==> config.mk <==
export PLATFORM = ihp-sg13g2
export DESIGN_NAME = regfile_arb
export DESIGN_NICKNAME = d
export VERILOG_FILES = /design/src/rtl/regfile_arb.sv
export SDC_FILE = /design/constraint.sdc
export NUM_CORES = 1
export LEC_CHECK = 0
export BUFFER_PORTS_ARGS = -buffer_cell sg13g2_buf_2
export CORE_MARGIN = 20
export CORE_UTILIZATION = 53
export CTS_CLUSTER_DIAMETER = 30
export DETAILED_ROUTE_END_ITERATION = 8
export PLACE_DENSITY = 0.95
export SYNTH_ARGS = -nofsm -noshare
export SYNTH_HDL_FRONTEND = slang
export SYNTH_SLANG_ARGS = --single-unit
==> constraint.sdc <==
create_clock -name clk -period 1.8 [get_ports clk]
set_clock_uncertainty 0.15 [all_clocks]
set_input_delay 0.09 -clock clk [delete_from_list [all_inputs] [get_ports clk]]
set_output_delay 0.09 -clock clk [all_outputs]
set_load 0.01 [all_outputs]
==> src/rtl/regfile_arb.sv <==
// regfile_arb: two-requester arbiter in front of eight external 8-bit registers
// Ports: clk, reset (sync, active-high); a_*/b_* request/we/addr/wdata in, ack/rdata out;
//        reg_en/reg_d drive the register writes, reg_q returns their contents; busy in ACCESS/DONE.
// Build option: define RR_ARB_EN for round-robin conflict resolution; otherwise A has fixed priority.
module regfile_arb (
    input  logic        clk,
    input  logic        reset,
    input  logic        a_req,
    input  logic        a_we,
    input  logic [2:0]  a_addr,
    input  logic [7:0]  a_wdata,
    output logic        a_ack,
    output logic [7:0]  a_rdata,
    input  logic        b_req,
    input  logic        b_we,
    input  logic [2:0]  b_addr,
    input  logic [7:0]  b_wdata,
    output logic        b_ack,
    output logic [7:0]  b_rdata,
    output logic [7:0]  reg_en,
    output logic [7:0]  reg_d,
    input  logic [63:0] reg_q,
    output logic        busy
);
    typedef enum logic [1:0] {IDLE, ACCESS, DONE} state_t;
    state_t state, state_nxt;
    logic       grant_b, start, l_b, l_we;
    logic [2:0] l_addr;
    logic [7:0] l_wdata, rd_val;
    assign start = state == IDLE && (a_req || b_req);
`ifdef RR_ARB_EN
    logic last_b;
    assign grant_b = b_req && (!a_req || !last_b);
    always_ff @(posedge clk)
        if (reset) last_b <= 1'b1;
        else if (start) last_b <= grant_b;
`else
    assign grant_b = b_req && !a_req;
`endif
    always_comb begin
        state_nxt = IDLE;
        case (state)
            IDLE:    state_nxt = start ? ACCESS : IDLE;
            ACCESS:  state_nxt = DONE;
            default: state_nxt = IDLE;
        endcase
    end
    always_ff @(posedge clk)
        state <= reset ? IDLE : state_nxt;
    always_ff @(posedge clk)
        if (start) begin
            l_b     <= grant_b;
            l_we    <= grant_b ? b_we : a_we;
            l_addr  <= grant_b ? b_addr : a_addr;
            l_wdata <= grant_b ? b_wdata : a_wdata;
        end
    // reg_d is loaded only when a write is granted so it holds through reads and idle
    always_ff @(posedge clk)
        if (reset) reg_d <= 8'h00;
        else if (start && (grant_b ? b_we : a_we)) reg_d <= grant_b ? b_wdata : a_wdata;
    assign rd_val = l_we ? l_wdata : reg_q[8*l_addr +: 8];
    always_ff @(posedge clk)
        if (reset) begin
            a_rdata <= 8'h00;
            b_rdata <= 8'h00;
        end else if (state == ACCESS) begin
            if (l_b) b_rdata <= rd_val;
            else a_rdata <= rd_val;
        end
    // decoded from state so a reset in ACCESS still presents the write and a reset in DONE keeps the ack
    assign reg_en = (state == ACCESS && l_we) ? 8'h01 << l_addr : 8'h00;
    assign a_ack  = state == DONE && !l_b;
    assign b_ack  = state == DONE && l_b;
    assign busy   = state != IDLE;
endmodule
Yosys cells after proc, flatten, opt, wreduce, memory -nomap -nowiden
Index checks and enable logic that the tools add are counted.

operators by class
  equality and inequality tests = 2
  muxes and demuxes = 7
  bitwise gates (word level) = 1
  shifts and indexed selects = 2
  reduce and logical (&&, ||, !) cells = 13

operators by type and width
  kind                   number
  $shiftx A64 B7 Y8      1
  $mux W8                3
  $shl A1 B3 Y8 const A  1
  $logic_and A1 B1 Y1    6
  $pmux W2 S2            1
  $reduce_and A2 Y1      2
  $mux W3                1
  $eq A2 B1 Y1 const B   1
  $eq A2 B2 Y1 const B   1
  $logic_not A1 Y1       2
  $logic_not A2 Y1       1
  $mux W1                2
  $reduce_bool A2 Y1     1
  $logic_or A1 B1 Y1     1
  $not A1 Y1             1

word-level totals
  register bits after elaboration = 39
  output and inout bits = 35
  logic and storage cells = 33
  input port bits = 92

Longest topological paths before layout
Gate-level depths: netlist of run 1.

  depth in word-level cells = 4
  depth in mapped cells = 8

Worst setup path after synthesis of run 1
No wires, ideal clock.

  path kind = register -> register
  start point = reg l_addr[0]
  end point = reg a_rdata[7]
  library setup time = 0.126 ns
  required time = 1.524 ns
  slack = 0.619 ns
  data arrival time = 0.905 ns
  cell stages (with the launch flop) = 8
  path buffers = 2
  cells stage by stage = dfrbpq_1 -> buf_16 -> buf_16 -> mux2_1 -> mux4_1 -> nor2b_2 -> nor3_1 -> nor3_1

between the ends
  longest elaborated chain between the ends = 2

ends and longest elaborated chain
  element                   line  source
  start: declaration        28    logic [2:0] l_addr;
  start signal: assignment  54    l_addr <= grant_b ? b_addr : a_addr;
  $shiftx A64 B7 Y8         61    assign rd_val = l_we ? l_wdata : reg_q[8*l_addr +: 8];
  $mux W8                   61
  end signal: assignment    68    else a_rdata <= rd_val;
  end: declaration          13    output logic [7:0] a_rdata,

Every way passes these cells.
A chain may end at the register's enable or synchronous reset.

Worst setup path after layout of run 1
  start point = in a_req
  end point = reg l_addr[2]

between the ends
  longest elaborated chain between the ends = 3

ends and longest elaborated chain
  element              line  source
  start: declaration   8     input logic a_req,
  $logic_not A1 Y1     38    assign grant_b = b_req && !a_req;
  $logic_and A1 B1 Y1  38
  $mux W3              54

Parallel ways exist; a longest one is shown, timed or not.

==> metrics.yaml, run 1 <==
status: "finished, final reports clean"
worstSetupStartpointType: "primary input"
start_util_pct: 57.1
grt_use_metal3_pct: 12.8
placed_area_um2: 5870
avgSynthCellArea_um2: 16.7
num-fill-cells: 341
grt_pass1_wl_um: 18300
placed_cells: 444
cts_num_sinks: 39
clk_latency_ps: 220
synthDominantCellAreaShare_pct: 41.5
fanout_violations: 0
drc: 0
dp_hpwl_um: 10400
cts_buffers: 9
metal4_usage_pct: 0.453
vias_per_cell: 5.70
clk_pin_slew_ps: 40
antenna_found_initial: 0
die_y_um: 133
ys_seq_area_share_pct: 41.5
top_usage_layer: "Metal2"
ys.flop_type: "dfrbpq_1"
crit_fanout: 8
gr-usage-metal2_pct: 26.3
criticalPathCategory: "primary input to register"
design_area_um2: 6120
cp.required_ps: 1750
ys_ff_latch: 39
post-cts-setup-buffer-count: 0
synthToLayoutAreaGrowth_pct: 33.0
cts_tree: "built"
die_area_um2: 17700
synth_area_leaders: "dfrbpq_1 (42%), mux2_1 (15%), nor3_1 (6.7%), a21oi_1 (5.3%), nor2_1 (4.9%)"
post-route-util_pct: 76.0
reg2reg_depth: 7
slew_headroom_pct: 89.3
cp-end-kind: "register"
setup_violations: 0
tightest_slew_ps: 268
ant_nets: 0
holdWs_ps: 26.2
routed_wl_um: 12200
synth_cells: 276
grt_usage_pct: 9.43
rows: 23
drtIter0Drc: 204
netlist_area_um2: 4600
p_leak_nw: 166
power_density_nw_per_um2: 384
synth_commonest_cells: "dfrbpq_1 (39), mux2_1 (38), nor3_1 (34)"
cts_max_path_buffers: 2
grt_max_degree: 9
overflow: 0
hold_violations: 0
yosysMostFrequentCell: "dfrbpq_1"
drt_first_pass_iters: 5
gp_congestion: 0.569
yosys_warnings: 1
yosysTopAreaCell: "dfrbpq_1"
grt_pass1_vias: 2601
drive_gt1_share_pct: 31.2
core-area_um2: 8050
io_buffer_count: 126
wl_per_cell_um: 26.5
worstHoldPathCells: 3
die_w_um: 133
vdd_drop_max_v: 0.00394
period_needed_ps: 1700
cp.arrival_ps: 1640
maxCapViolations: 0
yosys.cell_types.count: 29
max_freq_ghz: 0.590
ios: 127
post-route-period-util_pct: 94.2
rsz0062_at_grt: "no"
fin_cells: 461
setup_tns_ps: 0
antennaDiodeCount: 0
maxSlewViolCount: 0
finalNetCount: 554
min_path_type: "primary input to register"
vias: 2626
cts_root_buffer: "buf_4"
n_tap_cell: 0
htreeDepth: 3
[sequential cells by signal, indices dropped and copies added, names as in the netlist]
signal / flops
b_rdata: 8
l_b: 1
a_rdata: 8
l_addr: 3
l_we: 1
l_wdata: 8
reg_d: 8
state: 2
[report_power, final]
group / total, mW / internal (mW) / switching [mW]
clock network: 0.370 / 0.185 / 0.185
logic: 0.625 / 0.314 / 0.311
registers: 1.35 / 1.30 / 0.0536
[routing by layer]
| layer | routed length, µm | part of all wire [%] | vias to the layer above |
|---|---|---|---|
| Metal1 | - | - | 1333 |
| Metal2 | 6880 | 56 | 1190 |
| Metal3 | 4680 | 38 | 103 |
| Metal4 | 664 | 5.4 | 0 |
| Metal5 | 0 | 0 | - |
[what timing repair did]
| item | in CTS | in global routing |
|---|---|---|
| endpoints found under the hold margin | 9 | 0 |
| resized for setup | 0 | 1 |
| hold buffers | 7 | 0 |
| endpoints found under the setup margin | 0 | 2 |
[layout make-up]
class	count	area (µm²)	share of cell area, %
clock buffer	9	131	2.13
clock inverter	1	5.44	0.0889
inverter	19	109	1.78
multi-input combinational	198	2260	36.9
sequential	39	1910	31.2
tie	39	283	4.62
timing repair buffer	156	1430	23.3
[critical path, cell delays in order]
cell           delay [ps]
dlygate4sd3_1         360
buf_2                  90
nor2b_1               220
buf_2                 220
mux2_1                190
dlygate4sd3_1         380
nor2_1                 50
a21oi_1                40
[logic make-up after synthesis]
group,Yosys count,share of synthesized area [%]
and+or+nand+nor,101,18.9
AOI/OAI and AO/OA,56,12.7
muxes,41,17.5
DFF,39,41.5
buffers and inverters,38,9.31
other,1,0.158
[layout by cell type (no fill, tap or decap), drive strengths merged, types with 5 or more instances in the layout]
| cell type | instances |
|---|---|
| inv | 20 |
| dfrbpq | 39 |
| a21oi | 27 |
| nor2b | 10 |
| dlygate4sd3 | 7 |
| nand2b | 8 |
| mux2 | 38 |
| or2 | 5 |
| nor2 | 32 |
| nor3 | 34 |
| nand2 | 7 |
| tiehi | 39 |
| buf | 158 |
| o21ai | 13 |
| a221oi | 12 |
[stage by stage]
step / power, mW / setup slack [ps]
final: 2.35 / 104
after CTS: 2.35 / 41.9
after floorplan: 1.83 / 619
after detailed placement: 1.97 / 370
after global placement: 1.94 / 463
after global routing: 2.45 / 44.6
[worst paths after layout]
path | start | endpoint | slack (ps)
hold reg to reg | b_rdata[7]$_SDFFE_PP0P_ | b_rdata[7]$_SDFFE_PP0P_ | 150
hold / removal | b_wdata[7] | l_wdata[7]$_DFFE_PP_ | 30
setup reg to reg | l_addr[0]$_DFFE_PP_ | a_rdata[3]$_SDFFE_PP0P_ | 330
setup / recovery | a_req | l_addr[2]$_DFFE_PP_ | 100
Power figures use the tool's default switching activity.
==> run 2: changes to the inputs <==
--- a/config.mk
+++ b/config.mk
@@ -10,7 +10,7 @@
 export CORE_UTILIZATION = 53
 export CTS_CLUSTER_DIAMETER = 30
 export DETAILED_ROUTE_END_ITERATION = 8
-export PLACE_DENSITY = 0.95
+export PLACE_DENSITY_LB_ADDON = 0.08
 export SYNTH_ARGS = -nofsm -noshare
 export SYNTH_HDL_FRONTEND = slang
 export SYNTH_SLANG_ARGS = --single-unit
==> metrics.yaml, run 2 (synthesis results as in run 1) <==
setup_tns_ps: 0  # unchanged
power_density_nw_per_um2: 381  # was 384 nW/µm²
crit_buf_inv: 4  # unchanged
grt_pass1_wl_um: 17100  # was 18300 µm
p_leak_nw: 156  # was 166 nW
routed_wl_um: 11200  # was 12200 µm
vdd_drop_max_v: 0.00412  # was 0.00394 V
die_area_um2: 17700  # unchanged
grt_pass1_vias: 2551  # was 2601
status: "finished, final reports clean"  # unchanged
gp_congestion: 0.568  # was 0.569
antenna_found_initial: 0  # unchanged
ant_nets: 0  # unchanged
hold_violations: 0  # unchanged
tightest_slew_ps: 457  # was 268 ps
cp.required_ps: 1740  # was 1750 ps
die_y_um: 133  # unchanged
cp.arrival_ps: 1630  # was 1640 ps
rsz0062_at_grt: "no"  # unchanged
die_w_um: 133  # unchanged
antennaDiodeCount: 0  # unchanged
path_cells: "dlygate4sd3_1 -> buf_2 -> nor2b_1 -> buf_2 -> mux2_1 -> dlygate4sd3_1 -> nor2_1 -> a21oi_1"  # unchanged
drtIter0Drc: 124  # was 204
post-route-period-util_pct: 93.6  # was 94.2%
max_freq_ghz: 0.594  # was 0.590 GHz
criticalPathCategory: "primary input to register"  # unchanged
worstSetupStartpointType: "primary input"  # unchanged
cts_num_sinks: 39  # unchanged
slew_headroom_pct: 81.8  # was 89.3%
setup_violations: 0  # unchanged
clk_pin_slew_ps: 40  # about the same
fanout_violations: 0  # unchanged
cpMaxStageDelayCell: "dlygate4sd3_1"  # unchanged
maxSlewViolCount: 0  # unchanged
layout_common_cells: "buf_2 (127), dfrbpq_1 (39), tiehi (39), mux2_1 (38), nor3_1 (34)"  # unchanged
finalNetCount: 553  # was 554
synthToLayoutAreaGrowth_pct: 32.8  # was 33.0%
grt_max_degree: 9  # unchanged
core-area_um2: 8050  # unchanged
n_tap_cell: 0  # unchanged
vias: 2471  # was 2626
clk_latency_ps: 220  # about the same
ios: 127  # unchanged
cts_max_path_buffers: 2  # unchanged
min_path_type: "primary input to register"  # unchanged
rows: 23  # unchanged
cts_root_buffer: "buf_4"  # unchanged
start_util_pct: 57.1  # unchanged
maxCapViolations: 0  # unchanged
drive_gt1_share_pct: 31.3  # was 31.2%
wl_per_cell_um: 24.4  # was 26.5 µm
cts_tree: "built"  # unchanged
post-route-util_pct: 75.9  # was 76.0%
vias_per_cell: 5.37  # was 5.70
drt_first_pass_iters: 4  # was 5
dp_hpwl_um: 9530  # was 10400 µm
slowest_delay_ps: 380  # about the same
overflow: 0  # unchanged
htreeDepth: 3  # unchanged
cp-end-kind: "register"  # unchanged
crit_fanout: 8  # unchanged
io_buffer_count: 126  # unchanged
grt_usage_pct: 8.83  # was 9.43%
period_needed_ps: 1680  # was 1700 ps
final_common_cell: "buf_2"  # unchanged
crit_family: "buffers and inverters"  # unchanged
drc: 0  # unchanged
cts_buffers: 9  # unchanged
run 2: cell types whose count changed in the layout (fill, tap and decap cells not counted):
| cell | change |
|---|---|
| buf_1 | -1 |
run 2: power breakdown:
group	switching, mW	total (mW)	internal, mW
logic	0.300	0.613	0.313
clock network	0.181	0.366	0.185
registers	0.0527	1.35	1.30
run 2: worst paths after layout:
check | cells past startpoint | slack (ps) | end | from
max | 8 | 120 | l_addr[1]$_DFFE_PP_ | a_req
max reg2reg | 7 | 400 | a_rdata[3]$_SDFFE_PP0P_ | l_addr[0]$_DFFE_PP_
min reg2reg | 2 | 140 | a_rdata[7]$_SDFFE_PP0P_ | a_rdata[7]$_SDFFE_PP0P_
min | 3 | 30 | l_wdata[0]$_DFFE_PP_ | b_wdata[0]
run 2: final cells by class:
type,count,area [µm²]
inverters,19,109
flip-flops and latches,39,1910
clock buffers,9,131
tie cells,39,283
multi-input cells,198,2260
repair buffers,155,1420
fillers,391,1940
clock inverters,1,5.44
run 2: per-stage QoR:
stage	instance area [µm²]	setup WS, ps	hold slack, ps	instances	total power [mW]
2_1_floorplan	4880	619	18.7	314	1.83
3_3_place_gp	5860	454	110	443	1.95
5_1_grt	6110	57.0	10.1	460	2.45
4_1_cts	6110	38.9	16.1	460	2.34
6_report	6110	115	26.7	460	2.33
3_5_place_dp	5860	421	116	443	1.96
run 2: metal layers:
| layer | wire length (µm) | track usage [%] | vias up |
|---|---|---|---|
| Metal2 | 6100 | 22.9 | 1068 |
| Metal3 | 4700 | 13.3 | 66 |
| Metal1 | - | - | 1333 |
| Metal4 | 421 | 0.427 | 4 |
| Metal5 | 9 | 0 | - |
run 2: worst register-to-register path: cells and delay by family (launching register included):
kind / cells / stage delay [ps]
compound gates: 3 / 330
buf+inv: 2 / 310
simple gates: 2 / 240
flops: 1 / 220
run 2: what timing repair did:
item,in CTS,in global routing
endpoints found under the setup margin,0,1
gates resized for setup,0,1
hold buffers,7,0
setup buffers,0,0
endpoints found under the hold margin,7,0
==> run 3: changes to the inputs <==
--- a/config.mk
+++ b/config.mk
@@ -11,6 +11,7 @@
 export CTS_CLUSTER_DIAMETER = 30
 export DETAILED_ROUTE_END_ITERATION = 8
 export PLACE_DENSITY_LB_ADDON = 0.08
+export SETUP_SLACK_MARGIN = 0.15
 export SYNTH_ARGS = -nofsm -noshare
 export SYNTH_HDL_FRONTEND = slang
 export SYNTH_SLANG_ARGS = --single-unit
==> metrics.yaml, run 3 (synthesis results as in run 1) <==
cts_tree: "built"  # unchanged
grt_pass1_vias: 2540  # was 2551
p_seq_share_pct: 58.1  # was 58.0%
layout_common_cells: "buf_2 (126), dfrbpq_1 (39), tiehi (39), mux2_1 (38), nor3_1 (34)"  # was buf_2 (127), dfrbpq_1 (39), tiehi (39), mux2_1 (38), nor3_1 (34)
cts_num_sinks: 39  # unchanged
antenna_found_initial: 0  # unchanged
clk_pin_slew_ps: 40  # about the same
wl_per_cell_um: 24.5  # was 24.4 µm
cts_buffers: 9  # unchanged
grt_pass1_wl_um: 17200  # was 17100 µm
grt_usage_pct: 8.87  # was 8.83%
die_area_um2: 17700  # unchanged
status: "finished, final reports clean"  # unchanged
setup_tns_ps: 0  # unchanged
worstSetupStartpointType: "register"  # was primary input
cts_max_path_buffers: 2  # unchanged
gp_congestion: 0.568  # unchanged
routed_wl_um: 11300  # was 11200 µm
design_area_um2: 6110  # about the same
clk_latency_ps: 220  # about the same
antennaDiodeCount: 0  # unchanged
n_tap_cell: 0  # unchanged
period_needed_ps: 1500  # was 1680 ps
cp-end-kind: "output pin"  # was register
num-fill-cells: 394  # was 391
cp.required_ps: 1560  # was 1740 ps
max_freq_ghz: 0.667  # was 0.594 GHz
p_comb_share_pct: 26.2  # was 26.3%
pwr-share-clk_pct: 15.7  # about the same
p_int_mw: 1.80  # about the same
core-area_um2: 8050  # unchanged
overflow: 0  # unchanged
rsz0062_at_grt: "no"  # unchanged
drive_gt1_share_pct: 31.1  # was 31.3%
post-route-period-util_pct: 83.3  # was 93.6%
cp.arrival_ps: 1260  # was 1630 ps
ant_nets: 0  # unchanged
synthToLayoutAreaGrowth_pct: 32.8  # about the same
slew_headroom_pct: 81.8  # unchanged
drt_first_pass_iters: 4  # unchanged
maxSlewViolCount: 0  # unchanged
fanout_violations: 0  # unchanged
p_sw_share_pct: 22.9  # about the same
holdWs_ps: 27.9  # was 26.7 ps
grt_max_degree: 9  # unchanged
tightest_slew_ps: 457  # unchanged
die_w_um: 133  # unchanged
criticalPathCategory: "register to output pin"  # was primary input to register
placed_area_um2: 5860  # unchanged
vias: 2460  # was 2471
ios: 127  # unchanged
dp_hpwl_um: 9530  # unchanged
hold_violations: 0  # unchanged
drtIter0Drc: 118  # was 124
p_leak_nw: 155  # was 156 nW
htreeDepth: 3  # unchanged
crit_fanout: 8  # unchanged
rows: 23  # unchanged
maxCapViolations: 0  # unchanged
cts_root_buffer: "buf_4"  # unchanged
vias_per_cell: 5.35  # was 5.37
final_common_cell: "buf_2"  # unchanged
switchingPower_mw: 0.532  # was 0.533 mW
power_density_nw_per_um2: 381  # about the same
setup_violations: 0  # unchanged
io_buffer_count: 126  # unchanged
start_util_pct: 57.1  # unchanged
min_path_type: "primary input to register"  # unchanged
cts_resized: 0  # unchanged
finalNetCount: 553  # unchanged
vdd_drop_max_v: 0.00412  # about the same
die_y_um: 133  # unchanged
drc: 0  # unchanged
## run 3: metal layers
layer / global-route usage (%) / vias up / wire [µm]
Metal5: 0 / - / 0
Metal4: 0.427 / 0 / 420
Metal3: 13.2 / 63 / 4690
Metal2: 23.1 / 1064 / 6180
Metal1: - / 1333 / -
## run 3: layout make-up
type                            count  area, µm²  area share [%]
Multi-Input combinational cell    198       2260            36.9
Sequential cell                    39       1910            31.3
Timing Repair Buffer              155       1420            23.2
Tie cell                           39        283            4.63
Clock buffer                        9        131            2.14
Inverter                           19        109            1.78
Clock inverter                      1       5.44          0.0891
## run 3: what timing repair did
action | 4_1_cts | 5_1_grt
hold buffers | 7 | 0
setup buffers | 0 | 0
hold endpoints to repair | 7 | 0
## run 3: final timing paths
kind                                 from                       to  slack (ps)  cells after the start
setup / recovery      l_addr[2]$_DFFE_PP_                reg_en[5]         300                      5
hold / removal                 b_wdata[0]     l_wdata[0]$_DFFE_PP_          30                      3
setup reg to reg      l_addr[0]$_DFFE_PP_  a_rdata[3]$_SDFFE_PP0P_         400                      7
hold reg to reg   a_rdata[7]$_SDFFE_PP0P_  a_rdata[7]$_SDFFE_PP0P_         140                      2
## run 3: worst max-delay path, stage by stage (launching register included)
cell,delay [ps]
dfrbpq_1,220
buf_1,220
buf_1,200
nand3_1,190
nor2_1,100
buf_2,100
## run 3: power groups by stage
stage / logic [mW] / clock network [mW] / registers, mW
final: 0.611 / 0.365 / 1.35
after global routing: 0.677 / 0.411 / 1.36
after CTS: 0.612 / 0.378 / 1.35
after detailed placement: 0.597 / 0 / 1.37
after global placement: 0.586 / 0 / 1.36
after floorplan: 0.474 / 0 / 1.35
## run 3: metrics by stage
| stage | setup slack, ps | total power, mW | utilization, % | std cells |
|---|---|---|---|---|
| global route | 165 | 2.45 | 75.9 | 460 |
| finish | 301 | 2.33 | 75.9 | 460 |
| global placement | 454 | 1.95 | 72.8 | 443 |
| detailed placement | 421 | 1.96 | 72.8 | 443 |
| floorplan | 619 | 1.83 | - | 314 |
| CTS | 291 | 2.34 | 75.9 | 460 |
